--- src/rtl/keypad_scanner_param.sv ---
// Row-scanning keypad controller: drives one row low at a time, debounces the
// first closed column, and reports accepted keys with optional auto-repeat.
module keypad_scanner_param #(
    parameter int ROWS         = 4,
    parameter int COLS         = 4,
    parameter int SETTLE_CYC   = 2,
    parameter int DEBOUNCE_CYC = 50000,
    parameter int REPEAT_CYC   = 0,
    parameter int DIGITS       = 2,
    localparam int KW          = $clog2(ROWS * COLS)
) (
    input  logic                 clk,
    input  logic                 reset,
    input  logic [COLS-1:0]      col_sync,
    output logic [ROWS-1:0]      r_sel,
    output logic                 key_valid,
    output logic [KW-1:0]        key_idx,
    output logic                 key_held,
    output logic [DIGITS*KW-1:0] digits,
    output logic [2:0]           dbg_state
);

    localparam int RW     = $clog2(ROWS);
    localparam int CW     = $clog2(COLS);
    localparam int MAX_DR = (DEBOUNCE_CYC > REPEAT_CYC) ? DEBOUNCE_CYC : REPEAT_CYC;
    localparam int MAXC   = (MAX_DR > SETTLE_CYC) ? MAX_DR : SETTLE_CYC;
    localparam int CNTW   = $clog2(MAXC + 1);

    localparam logic [CNTW-1:0] SET_LAST = CNTW'(SETTLE_CYC - 1);
    localparam logic [CNTW-1:0] DEB_LAST = CNTW'(DEBOUNCE_CYC - 1);
    localparam logic [CNTW-1:0] REL_LAST = CNTW'(DEBOUNCE_CYC - 2);
    localparam logic [CNTW-1:0] REP_LAST = CNTW'((REPEAT_CYC > 0) ? REPEAT_CYC - 1 : 0);

    typedef enum logic [2:0] {
        SCAN     = 3'd0,
        SETTLE   = 3'd1,
        DEBOUNCE = 3'd2,
        HELD     = 3'd3,
        RELEASE  = 3'd4
    } state_t;

    state_t               state;
    logic [RW-1:0]        row;
    logic [RW-1:0]        row_next;
    logic [CNTW-1:0]      cnt;
    logic [COLS-1:0]      cap_pat;
    logic [CW-1:0]        cap_col;
    logic [COLS-1:0]      low_pat;
    logic [CW-1:0]        low_col;
    logic [KW-1:0]        key_new;
    logic [DIGITS*KW-1:0] digits_sh;

    function automatic logic [ROWS-1:0] row_drive(input logic [RW-1:0] r);
        row_drive    = '1;
        row_drive[r] = 1'b0;
    endfunction

    // Lowest-index closed column wins; any extra closed columns later abort debounce.
    always_comb begin
        low_pat = '0;
        low_col = '0;
        for (int c = COLS - 1; c >= 0; c--) begin
            if (col_sync[c]) begin
                low_pat    = '0;
                low_pat[c] = 1'b1;
                low_col    = CW'(c);
            end
        end
    end

    always_comb begin
        row_next  = (row == RW'(ROWS - 1)) ? '0 : row + 1'b1;
        key_new   = KW'(row) * KW'(COLS) + KW'(cap_col);
        digits_sh = digits << KW;
        digits_sh[KW-1:0] = key_new;
    end

    assign dbg_state = state;

    always_ff @(posedge clk) begin
        if (reset) begin
            state     <= SCAN;
            row       <= '0;
            r_sel     <= row_drive('0);
            cnt       <= '0;
            cap_pat   <= '0;
            cap_col   <= '0;
            key_valid <= 1'b0;
            key_idx   <= '0;
            key_held  <= 1'b0;
            digits    <= '0;
        end else begin
            key_valid <= 1'b0;
            case (state)
                SCAN: begin
                    cnt <= '0;
                    if (col_sync == '0) begin
                        state <= SETTLE;
                    end else begin
                        cap_pat <= low_pat;
                        cap_col <= low_col;
                        state   <= DEBOUNCE;
                    end
                end
                SETTLE: begin
                    if (cnt == SET_LAST) begin
                        cnt   <= '0;
                        row   <= row_next;
                        r_sel <= row_drive(row_next);
                        state <= SCAN;
                    end else begin
                        cnt <= cnt + 1'b1;
                    end
                end
                DEBOUNCE: begin
                    if (col_sync != cap_pat) begin
                        cnt   <= '0;
                        state <= SCAN;
                    end else if (cnt == DEB_LAST) begin
                        key_valid <= 1'b1;
                        key_idx   <= key_new;
                        digits    <= digits_sh;
                        key_held  <= 1'b1;
                        cnt       <= '0;
                        state     <= HELD;
                    end else begin
                        cnt <= cnt + 1'b1;
                    end
                end
                HELD: begin
                    if (col_sync == '0) begin
                        cnt   <= '0;
                        state <= RELEASE;
                    end else if (REPEAT_CYC > 0) begin
                        if (cnt == REP_LAST) begin
                            key_valid <= 1'b1;
                            key_idx   <= key_new;
                            digits    <= digits_sh;
                            cnt       <= '0;
                        end else begin
                            cnt <= cnt + 1'b1;
                        end
                    end
                end
                RELEASE: begin
                    // The HELD cycle that first saw the columns open counts as quiet cycle one.
                    if (col_sync != '0) begin
                        cnt   <= '0;
                        state <= HELD;
                    end else if (cnt == REL_LAST) begin
                        key_held <= 1'b0;
                        cnt      <= '0;
                        state    <= SETTLE;
                    end else begin
                        cnt <= cnt + 1'b1;
                    end
                end
                default: begin
                    cnt   <= '0;
                    state <= SCAN;
                end
            endcase
        end
    end

endmodule

--- config.mk ---
export PLATFORM = ihp-sg13g2
export DESIGN_NAME = keypad_scanner_param
export DESIGN_NICKNAME = d
export VERILOG_FILES = /design/src/rtl/keypad_scanner_param.sv
export SDC_FILE = /design/constraint.sdc
export NUM_CORES = 1
export LEC_CHECK = 0
export BUFFER_PORTS_ARGS = -buffer_cell sg13g2_buf_2
export CORE_MARGIN = 22
export CORE_UTILIZATION = 52
export CTS_CLUSTER_DIAMETER = 30
export CTS_CLUSTER_SIZE = 8
export DETAILED_ROUTE_END_ITERATION = 12
export PLACE_DENSITY = 0.77
export SLEW_MARGIN = 20
export SYNTH_ARGS = -nofsm -noshare
export SYNTH_HDL_FRONTEND = slang
export SYNTH_SLANG_ARGS = --single-unit
--- constraint.sdc ---
create_clock -name clk -period 1.27 [get_ports clk]
set_input_delay 0.127 -clock clk [delete_from_list [all_inputs] [get_ports clk]]
set_output_delay 0.127 -clock clk [all_outputs]
set_load 0.005 [all_outputs]
Word level (Yosys, flattened, before mapping) --
Cells that the tools add are included. W data, S select, Z words.
Operators by class: order comparisons 2, div/mod/pow operators 0, add/sub/neg operators 3, reductions and logical operators 11, muxes and demuxes 32, shifts and indexed selects 0, multiply operators 0, equal/unequal tests 17, bitwise operators 4
Operator list (number):
- $mux W16 | 6
- $pmux W16 S4 | 1
- $eq A16 B16 Y1 const B | 2
- $mux W3 | 6
- $add A16 B1 Y16 const B | 1
- $eq A16 B1 Y1 const B | 1
- $mux W4 | 4
- $pmux W3 S5 | 1
- $mux W2 | 6
- $ne A2 B2 Y1 const B | 6
- $eq A3 B2 Y1 const B | 2
- $mux W1 | 6
- $ne A3 B3 Y1 const B | 2
- $reduce_and A5 Y1 | 1
- $add A4 B2 Y4 | 1
- $logic_not A4 Y1 | 1
- $ne A4 B4 Y1 | 1
- $not A4 Y4 | 1
- $reduce_and A2 Y1 | 2
- $reduce_and A4 Y1 | 1
- $reduce_bool A4 Y1 | 1
- $eq A3 B1 Y1 const B | 1
- $eq A3 B3 Y1 const B | 1
- $logic_not A3 Y1 | 1
- other kinds (11) | 13
Storage, ports and cells: memories kept 0, ROM bits 0, bits in writable memories 0, output and inout port bits 21, register bits 45, latch bits 0

Depth between registers and ports, before layout --
Gate-level depths: netlist (run 1).
depth in word-level cells 7, mapped depth 8

Worst setup path after synthesis (run 1) --
OpenSTA, ideal clock, no wires.
path kind register to register, from register cnt[2], to register cnt[14], path buffers 0, library setup time 132 ps, stages on the path, launching flop included 6, data arrival time 1153 ps, slack -15 ps, data required time 1138 ps, cell sequence dfrbpq_1 -> and4_1 -> nand4_1 -> or2_1 -> a221oi_1 -> nor3_1
On the way: word-level cells in the longest chain between the ends 4, elaborated cells on any way between the ends 10, classes of those cells 1 x add/sub; 3 x eq/ne; 6 x mux
Ends and longest elaborated chain:
- start: declaration | line 45 | logic [CNTW-1:0] cnt;
- start signal: assignment | line 112 | cnt <= cnt + 1'b1;
- start signal: assignment | line 127 | cnt <= cnt + 1'b1;
- start signal: assignment | line 141 | cnt <= cnt + 1'b1;
- $add A16 B1 Y16, or another cell as far along | line 112, 127, 155
- $mux W16, on equally long branches | line 150, 119
- $mux W16, on equally long branches | line 147, 116
- $pmux W16 S4 * | line 94 | case (state)
Mark *: on every way between the ends. The rest lies on a longest branch, timed or not. A chain may end at the register's enable or synchronous reset.

Worst setup path after layout (run 1) --
from register cnt[2], to register cnt[8]
The elaborated chain is that of the path after synthesis.

==> results.json, run 1 <==
{
  "design.core.area_um2": 7640,
  "cts_buffers": 9,
  "route.metal3.wl_um": 3260,
  "first_iter_violations": 203,
  "start_util_pct": 52.9,
  "mostFrequentLayoutCells": "58 x buf_1, 41 x tiehi, 34 x dfrbpq_1, 34 x buf_2, 30 x inv_1",
  "path_class": "flip-flop to flip-flop",
  "worstPathRequired_ns": 1.37,
  "hold_end": "cap_pat[2]$_SDFFE_PP0P_",
  "clock_path_buffers": 2,
  "synth_top_area_cell": "dfrbpq_1",
  "syn_area_um2": 4040,
  "tightest_slew_ns": 0.285,
  "fin_crit_sh_pct": 98.6,
  "die_x_um": 132,
  "placement.io_buffers": 26,
  "worstHoldStart": "col_sync[1]",
  "htreeDepth": 3,
  "r2r_setup_slack_ns": 0.02,
  "maxCapViolations": 0,
  "grt_first_pass_wirelength_um": 12400,
  "ys_ff_latch": 41,
  "ys.flop_type": "dfrbpq_1",
  "holdPathStages": 4,
  "antenna_cells": 0,
  "finish.cell_count_without_fillers": 392,
  "drc_errors": 0,
  "wl_um": 8110,
  "drive_gt1_share_pct": 18.4,
  "grt_max_degree": 9,
  "wl_metal2_um": 4500,
  "nNetsFinal": 393,
  "boundaryPins": 27,
  "rsz0062_at_grt": "true",
  "fp.dieH_um": 132,
  "ant_nets": 0,
  "crit_fanout": 5,
  "power.density_nw_per_um2": 482,
  "firstDrtPassIters": 4,
  "cts_tree": "built",
  "root_buffer": "buf_4",
  "setup_violations": 0,
  "period_minus_slack_ns": 1.25,
  "power_mw": 2.58,
  "mostFrequentLayoutCell": "buf_1",
  "avgSynthCellArea_um2": 16.2,
  "leakage_nw": 171,
  "startpoint": "cnt[2]$_SDFFE_PP0P_",
  "cts.sinks": 41,
  "ir_drop_mv": 5.65,
  "track_usage_pct": 6.28,
  "overflow": 0,
  "yosysSeqAreaShare_pct": 49.7,
  "drv_fanout": 0,
  "globalplace.congestion": 0.502,
  "crit_arrival_ns": 1.36,
  "hold_violations": 0,
  "ff2ff_path_depth": 7,
  "r2r_start": "cnt[2]$_SDFFE_PP0P_",
  "r2r_end": "cnt[8]$_SDFFE_PP0P_",
  "fmax_mhz": 798,
  "hold_path.class": "primary input to flip-flop",
  "wl_per_cell_um": 20.7,
  "critPathLaunchType": "flip-flop",
  "fp-row-count": 23,
  "synth_cells": 249,
  "end_kind": "flip-flop",
  "antenna_found_initial": 0,
  "dp_hpwl_um": 5950,
  "synth_top_area_share_pct": 49.7,
  "outcome": "finished clean",
  "fp.dieArea_um2": 17500,
  "synth_area_leaders": "dfrbpq_1 50%, xnor2_1 5.7%, nor3_1 5.2%",
  "vias_per_cell": 5.55,
  "yosys_warnings": 1,
  "dr_wl_metal4_um": 315,
  "taps": 0,
  "grt_pass1_vias": 2139,
  "fin_skew_ns": 0.00665,
  "maxSlewHeadroom_pct": 88.6,
  "dp_cells": 354,
  "clock_latency_ns": 0.23,
  "synth.distinct_cells": 29,
  "slew_violations": 0,
  "area_growth_pct": 32.5,
  "cts_hold_buf": 0,
  "path_clk_slew_ns": 0.04,
  "num_vias": 2174
}
logic make-up after synthesis:
| kind of cell | Yosys count | share of synthesized area [%] |
|---|---|---|
| xor+xnor | 17 | 6.10 |
| compound gates | 46 | 12.0 |
| flops | 41 | 49.7 |
| other cells | 1 | 0.180 |
| simple gates | 110 | 26.7 |
| buf+inv | 34 | 5.39 |
cell usage after synthesis (5+ instances only):
master,n
and3_1,6
buf_1,7
nand4_1,5
nor4_1,8
dfrbpq_1,41
o21ai_1,18
xnor2_1,16
nor3_1,23
a21oi_1,12
a221oi_1,5
nand2_1,16
nor2_1,21
nand3_1,7
a21o_1,11
inv_1,23
critical path, stage by stage (launching register included):
cell and delay [ns]:
dfrbpq_2 0.22, and4_1 0.20, nand4_1 0.12, buf_2 0.13, or2_1 0.11, a221oi_1 0.16
buf_2 0.14, nor3_1 0.05
worst max path at each step:
stage,end
after floorplan,cnt[14]$_SDFFE_PP0P_
after global placement,cnt[12]$_SDFFE_PP0P_
after detailed placement,cnt[14]$_SDFFE_PP0P_
after CTS,r_sel[0]$_SDFFE_PP0P_
after global routing,dbg_state[1]$_SDFFE_PP0P_
final,cnt[8]$_SDFFE_PP0P_
sequential cells by signal, summed over array words and instances (netlist names):
signal	count
cap_col	2
r_sel	4
key_held	1
key_idx	3
digits	5
key_valid	1
dbg_state	3
row	2
cnt	16
cap_pat	4
stage by stage:
| step | hold WS, ns | utilization (%) | worst slack [ns] | TNS, ns | cell area [um^2] |
|---|---|---|---|---|---|
| final | 0.133 | 70.1 | 0.0175 | 0 | 5350 |
| after global routing | 0.124 | 70.1 | -0.0497 | -0.290 | 5350 |
| after CTS | 0.122 | 66.5 | 0.000354 | 0 | 5080 |
| after detailed placement | 0.301 | 64.0 | -0.0758 | -0.427 | 4890 |
| after global placement | 0.299 | 64.0 | -0.00530 | -0.00530 | 4890 |
| after floorplan | 0.233 | - | 0.0159 | 0 | 4330 |
layout make-up:
type / count / area, um^2
timing repair buffer: 98 / 853
sequential: 41 / 2020
inverter: 23 / 125
tie: 41 / 298
fill: 355 / 2280
multi-input combinational: 173 / 1890
clock inverter: 7 / 38.1
clock buffer: 9 / 131
report_power, final:
group / switching [mW] / internal, mW / total [mW]
sequential: 0.0143 / 1.76 / 1.78
clock: 0.316 / 0.277 / 0.594
combinational: 0.125 / 0.0845 / 0.210
total: 0.456 / 2.12 / 2.58
layer usage:
layer / track usage [%] / part of all wire [%]
Metal2: 16.6 / 55
Metal3: 9.47 / 40
Metal4: 0 / 3.9
Metal5: 0 / 0.44
timing repair:
| item | 4_1_cts | 5_1_grt |
|---|---|---|
| pin swaps | 3 | 14 |
| setup buffers | 2 | 20 |
| cloned | 0 | 0 |
| setup endpoints to repair | 14 | 32 |
| resized for setup | 5 | 19 |
No activity file was read; power rests on OpenSTA's default activity.
==> inputs of run 2 (changes only) <==
- RECOVER_POWER: not set -> 25
==> run 2 against run 1 <==
Effect of this change:
- critical endpoint is now digits[6]$_SDFFE_PP0P_
- total power fell by 0.15%
- register-to-register slack about the same
- count of clock-buffer cells in the layout stayed put
- critical path type unchanged
- clock power down 0.7%
==> results.json, run 2 (synthesized netlist as in run 1, its figures left out) <==
{
  "outcome": "finished clean",
  "mostFrequentLayoutCells": "69 x buf_1, 41 x tiehi, 34 x dfrbpq_1",
  "nNetsFinal": 393,
  "maxCapViolations": 0,
  "critPathLaunchType": "flip-flop",
  "cts_hold_buf": 0,
  "fin_util_pct": 69.9,
  "fp.dieH_um": 132,
  "power_mw": 2.58,
  "fin_skew_ns": 0.00583,
  "overflow": 0,
  "taps": 0,
  "crit_fanout": 8,
  "clock_path_buffers": 2,
  "fp-row-count": 23,
  "globalplace.congestion": 0.502,
  "cts_tree": "built",
  "worstPathRequired_ns": 1.38,
  "placement.io_buffers": 26,
  "fp.dieArea_um2": 17500,
  "grt_first_pass_wirelength_um": 12400,
  "power.density_nw_per_um2": 483,
  "period_minus_slack_ns": 1.25,
  "boundaryPins": 27,
  "area_growth_pct": 32.0,
  "setup_violations": 0,
  "slew_violations": 0,
  "drive_gt1_share_pct": 15.6,
  "cts.sinks": 41,
  "path_clk_slew_ns": 0.04,
  "wl_um": 8110,
  "r2r_setup_slack_ns": 0.02,
  "worstHoldStart": "col_sync[1]",
  "grt_max_degree": 9,
  "cts_buffers": 9,
  "grt_pass1_vias": 2139,
  "ir_drop_mv": 5.65,
  "fmax_mhz": 800,
  "fin_crit_sh_pct": 98.4,
  "maxSlewHeadroom_pct": 88.3,
  "drc_errors": 0,
  "die_x_um": 132,
  "holdPathStages": 4,
  "num_vias": 2174,
  "tightest_slew_ns": 0.292,
  "antenna_found_initial": 0,
  "first_iter_violations": 209,
  "start_util_pct": 52.9,
  "r2r_start": "cnt[2]$_SDFFE_PP0P_",
  "ant_nets": 0,
  "regMostFlops": "cnt",
  "design.core.area_um2": 7640,
  "end_kind": "flip-flop",
  "mostFrequentLayoutCell": "buf_1",
  "largest_reg_flops": 16,
  "htreeDepth": 3,
  "path_class": "flip-flop to flip-flop",
  "wl_per_cell_um": 20.7,
  "drv_fanout": 0,
  "leakage_nw": 171,
  "crit_arrival_ns": 1.36,
  "track_usage_pct": 6.28,
  "antenna_cells": 0,
  "r2r_end": "digits[6]$_SDFFE_PP0P_",
  "clock_latency_ns": 0.23,
  "vias_per_cell": 5.55,
  "dp_hpwl_um": 5950,
  "rsz0062_at_grt": "true",
  "hold_path.class": "primary input to flip-flop",
  "hold_violations": 0,
  "hold_end": "cap_pat[2]$_SDFFE_PP0P_",
  "largestRegisters": "cnt: 16 flops, digits: 5 flops",
  "ff2ff_path_depth": 8,
  "root_buffer": "buf_4",
  "firstDrtPassIters": 4
}
run 2: routing by layer:
metal / track usage, % / vias to the layer above / routed length [um]
Metal5: 0 / - / 42
Metal4: 0 / 3 / 379
Metal3: 9.47 / 77 / 3280
Metal2: 16.6 / 955 / 4420
Metal1: - / 1139 / -
run 2: power breakdown:
group | switching (mW) | total (mW) | internal (mW)
clock network | 0.312 | 0.590 | 0.277
registers | 0.0146 | 1.78 | 1.76
logic | 0.124 | 0.209 | 0.0844
run 2: repair_timing:
| item | in CTS | in global routing |
|---|---|---|
| setup endpoints to repair | 14 | 32 |
| setup buffers | 2 | 20 |
| resized for setup | 5 | 19 |
| pin swaps | 3 | 14 |
run 2: worst max-delay path: stages (launching register included):
cell	delay [ns]
dfrbpq_2	0.22
and4_1	0.20
nand4_1	0.12
buf_2	0.13
buf_8	0.08
nor4_2	0.09
buf_4	0.15
nor3_1	0.04
a21o_1	0.11
run 2: worst max-delay path by stage:
stage	from	endpoint	cells past startpoint
after global routing	cnt[6]$_SDFFE_PP0P_	dbg_state[1]$_SDFFE_PP0P_	8
final	cnt[2]$_SDFFE_PP0P_	digits[6]$_SDFFE_PP0P_	8
after global placement	dbg_state[1]$_SDFFE_PP0P_	cnt[12]$_SDFFE_PP0P_	8
after detailed placement	col_sync[0]	cnt[14]$_SDFFE_PP0P_	7
after CTS	cnt[6]$_SDFFE_PP0P_	r_sel[0]$_SDFFE_PP0P_	7
after floorplan	cnt[3]$_SDFFE_PP0P_	cnt[14]$_SDFFE_PP0P_	5
run 2: per-stage QoR:
stage	area [um^2]	std cells	setup TNS [ns]	setup WS, ns	hold slack [ns]
floorplan	4330	289	0	0.0159	0.233
global placement	4890	354	-0.00530	-0.00530	0.299
detailed placement	4890	354	-0.427	-0.0758	0.301
CTS	5080	372	0	0.000354	0.122
global route	5330	392	-0.290	-0.0497	0.124
finish	5330	392	0	0.0199	0.134
run 2: area by class of cell:
cell class	instances	area [um^2]
sequential	41	2020
tie	41	298
multi-input combinational	173	1890
fill	359	2300
clock buffer	9	131
timing repair buffer	98	833
clock inverter	7	38.1
inverter	23	125
==> inputs of run 3 (changes only) <==
- REMOVE_ABC_BUFFERS: not set -> 1
==> run 3 against run 2 <==
Effect of this change:
- die area did not move
- non-clock buffer count fell by 21
- worst setup slack improved by 0.013 ns
- critical path depth fell by 1
- clock power fell by 2%
- critical path type unchanged
- critical endpoint is now digits[7]$_SDFFE_PP0P_
- largest power group unchanged
==> results.json, run 3 (synthesized netlist as in run 1, its figures left out) <==
{
  "area_growth_pct": 28.4,
  "maxCapViolations": 0,
  "power.density_nw_per_um2": 489,
  "setup_violations": 0,
  "worstPathRequired_ns": 1.38,
  "design.core.area_um2": 7640,
  "grt_max_degree": 9,
  "track_usage_pct": 5.91,
  "die_x_um": 132,
  "ir_drop_mv": 3.95,
  "fin_crit_sh_pct": 97.4,
  "grt_pass1_vias": 2084,
  "tns_ns": 0,
  "num_vias": 2015,
  "wl_per_cell_um": 19.6,
  "crit_arrival_ns": 1.35,
  "firstDrtPassIters": 4,
  "dp_hpwl_um": 5470,
  "nNetsFinal": 372,
  "fmax_mhz": 808,
  "maxSlewHeadroom_pct": 90.6,
  "r2r_end": "digits[7]$_SDFFE_PP0P_",
  "fin_area_um2": 5190,
  "crit_fanout": 8,
  "cts_tree": "built",
  "power_mw": 2.54,
  "clock_path_buffers": 2,
  "holdPathStages": 2,
  "start_util_pct": 52.9,
  "hold_violations": 0,
  "antenna_found_initial": 0,
  "globalplace.congestion": 0.490,
  "first_iter_violations": 124,
  "clock_latency_ns": 0.23,
  "worst_slack_ns": 0.0326,
  "htreeDepth": 3,
  "largestRegisters": "cnt: 16 flops, digits: 5 flops",
  "fp.dieH_um": 132,
  "grt_first_pass_wirelength_um": 11700,
  "hold_end": "cnt[2]$_SDFFE_PP0P_",
  "fin_skew_ns": 0.00480,
  "overflow": 0,
  "worstHoldStart": "reset",
  "placement.io_buffers": 26,
  "cts.sinks": 41,
  "drv_fanout": 0,
  "period_minus_slack_ns": 1.24,
  "mostFrequentLayoutCell": "buf_1",
  "outcome": "finished clean",
  "r2r_setup_slack_ns": 0.03,
  "largest_reg_flops": 16,
  "vias_per_cell": 5.43,
  "startpoint": "cnt[3]$_SDFFE_PP0P_",
  "drive_gt1_share_pct": 17.0,
  "r2r_start": "cnt[3]$_SDFFE_PP0P_",
  "end_kind": "flip-flop",
  "fp.dieArea_um2": 17500,
  "boundaryPins": 27,
  "hold_path.class": "primary input to flip-flop",
  "rsz0062_at_grt": "true",
  "critPathLaunchType": "flip-flop",
  "slew_violations": 0,
  "wl_um": 7260,
  "path_clk_slew_ns": 0.04,
  "antenna_cells": 0,
  "taps": 0,
  "leakage_nw": 171,
  "regMostFlops": "cnt",
  "root_buffer": "buf_4",
  "cts_buffers": 9,
  "drc_errors": 0,
  "ant_nets": 0,
  "fp-row-count": 23,
  "cts_hold_buf": 0,
  "path_class": "flip-flop to flip-flop",
  "mostFrequentLayoutCells": "50 x buf_1, 41 x tiehi, 36 x dfrbpq_1",
  "ff2ff_path_depth": 7,
  "dp_slack_ns": -0.0200,
  "tightest_slew_ns": 0.236,
  "placed_cell_area_um2": 4870
}
==> run 3: cell type report <==
| class | instances | area (um^2) |
|---|---|---|
| fill | 401 | 2450 |
| timing repair buffer | 77 | 666 |
| inverter | 23 | 125 |
| clock buffer | 9 | 131 |
| tie | 41 | 298 |
| clock inverter | 7 | 38.1 |
| sequential | 41 | 2020 |
| multi-input combinational | 173 | 1910 |
==> run 3: metrics by stage <==
| step | std cells | hold slack, ns | util [%] |
|---|---|---|---|
| 2_1_floorplan | 278 | 0.180 | - |
| 3_3_place_gp | 350 | 0.296 | 63.8 |
| 3_5_place_dp | 350 | 0.296 | 63.8 |
| 4_1_cts | 368 | 0.0751 | 66.3 |
| 5_1_grt | 371 | 0.0643 | 67.9 |
| 6_report | 371 | 0.0865 | 67.9 |
==> run 3: repair_timing <==
action	4_1_cts	5_1_grt
endpoints found under the setup margin	2	30
pin swaps	1	7
setup buffers	2	3
gates cloned	0	0
gates resized for setup	0	23
==> run 3: report_power, final <==
part           total [mW]  internal [mW]  switching, mW
combinational       0.185         0.0698          0.115
clock               0.580          0.277          0.303
sequential           1.77           1.76         0.0122
==> run 3: metal layers <==
metal   up-vias  global-route usage [%]  share of wire (%)  routed length, um
Metal1     1100                       -                  -                  -
Metal2      889                    14.8                 54               3890
Metal3       24                    9.45                 44               3180
Metal4        2                       0                2.3                168
Metal5        -                       0               0.18                 13
==> run 3: worst max-delay path by stage <==
stage | end | slack (ns)
global placement | r_sel[0]$_SDFFE_PP0P_ | -0.004
global route | digits[7]$_SDFFE_PP0P_ | -0.06
floorplan | cnt[12]$_SDFFE_PP0P_ | -0.06
finish | digits[7]$_SDFFE_PP0P_ | 0.03
CTS | digits[7]$_SDFFE_PP0P_ | 0.02
detailed placement | r_sel[0]$_SDFFE_PP0P_ | -0.02
==> run 3: critical path, stage by stage, from the launching register on <==
cell	delay, ns
dfrbpq_2	0.21
and4_1	0.19
nand4_1	0.18
buf_2	0.14
nor4_2	0.12
buf_8	0.13
nor3_2	0.04
a21o_1	0.11
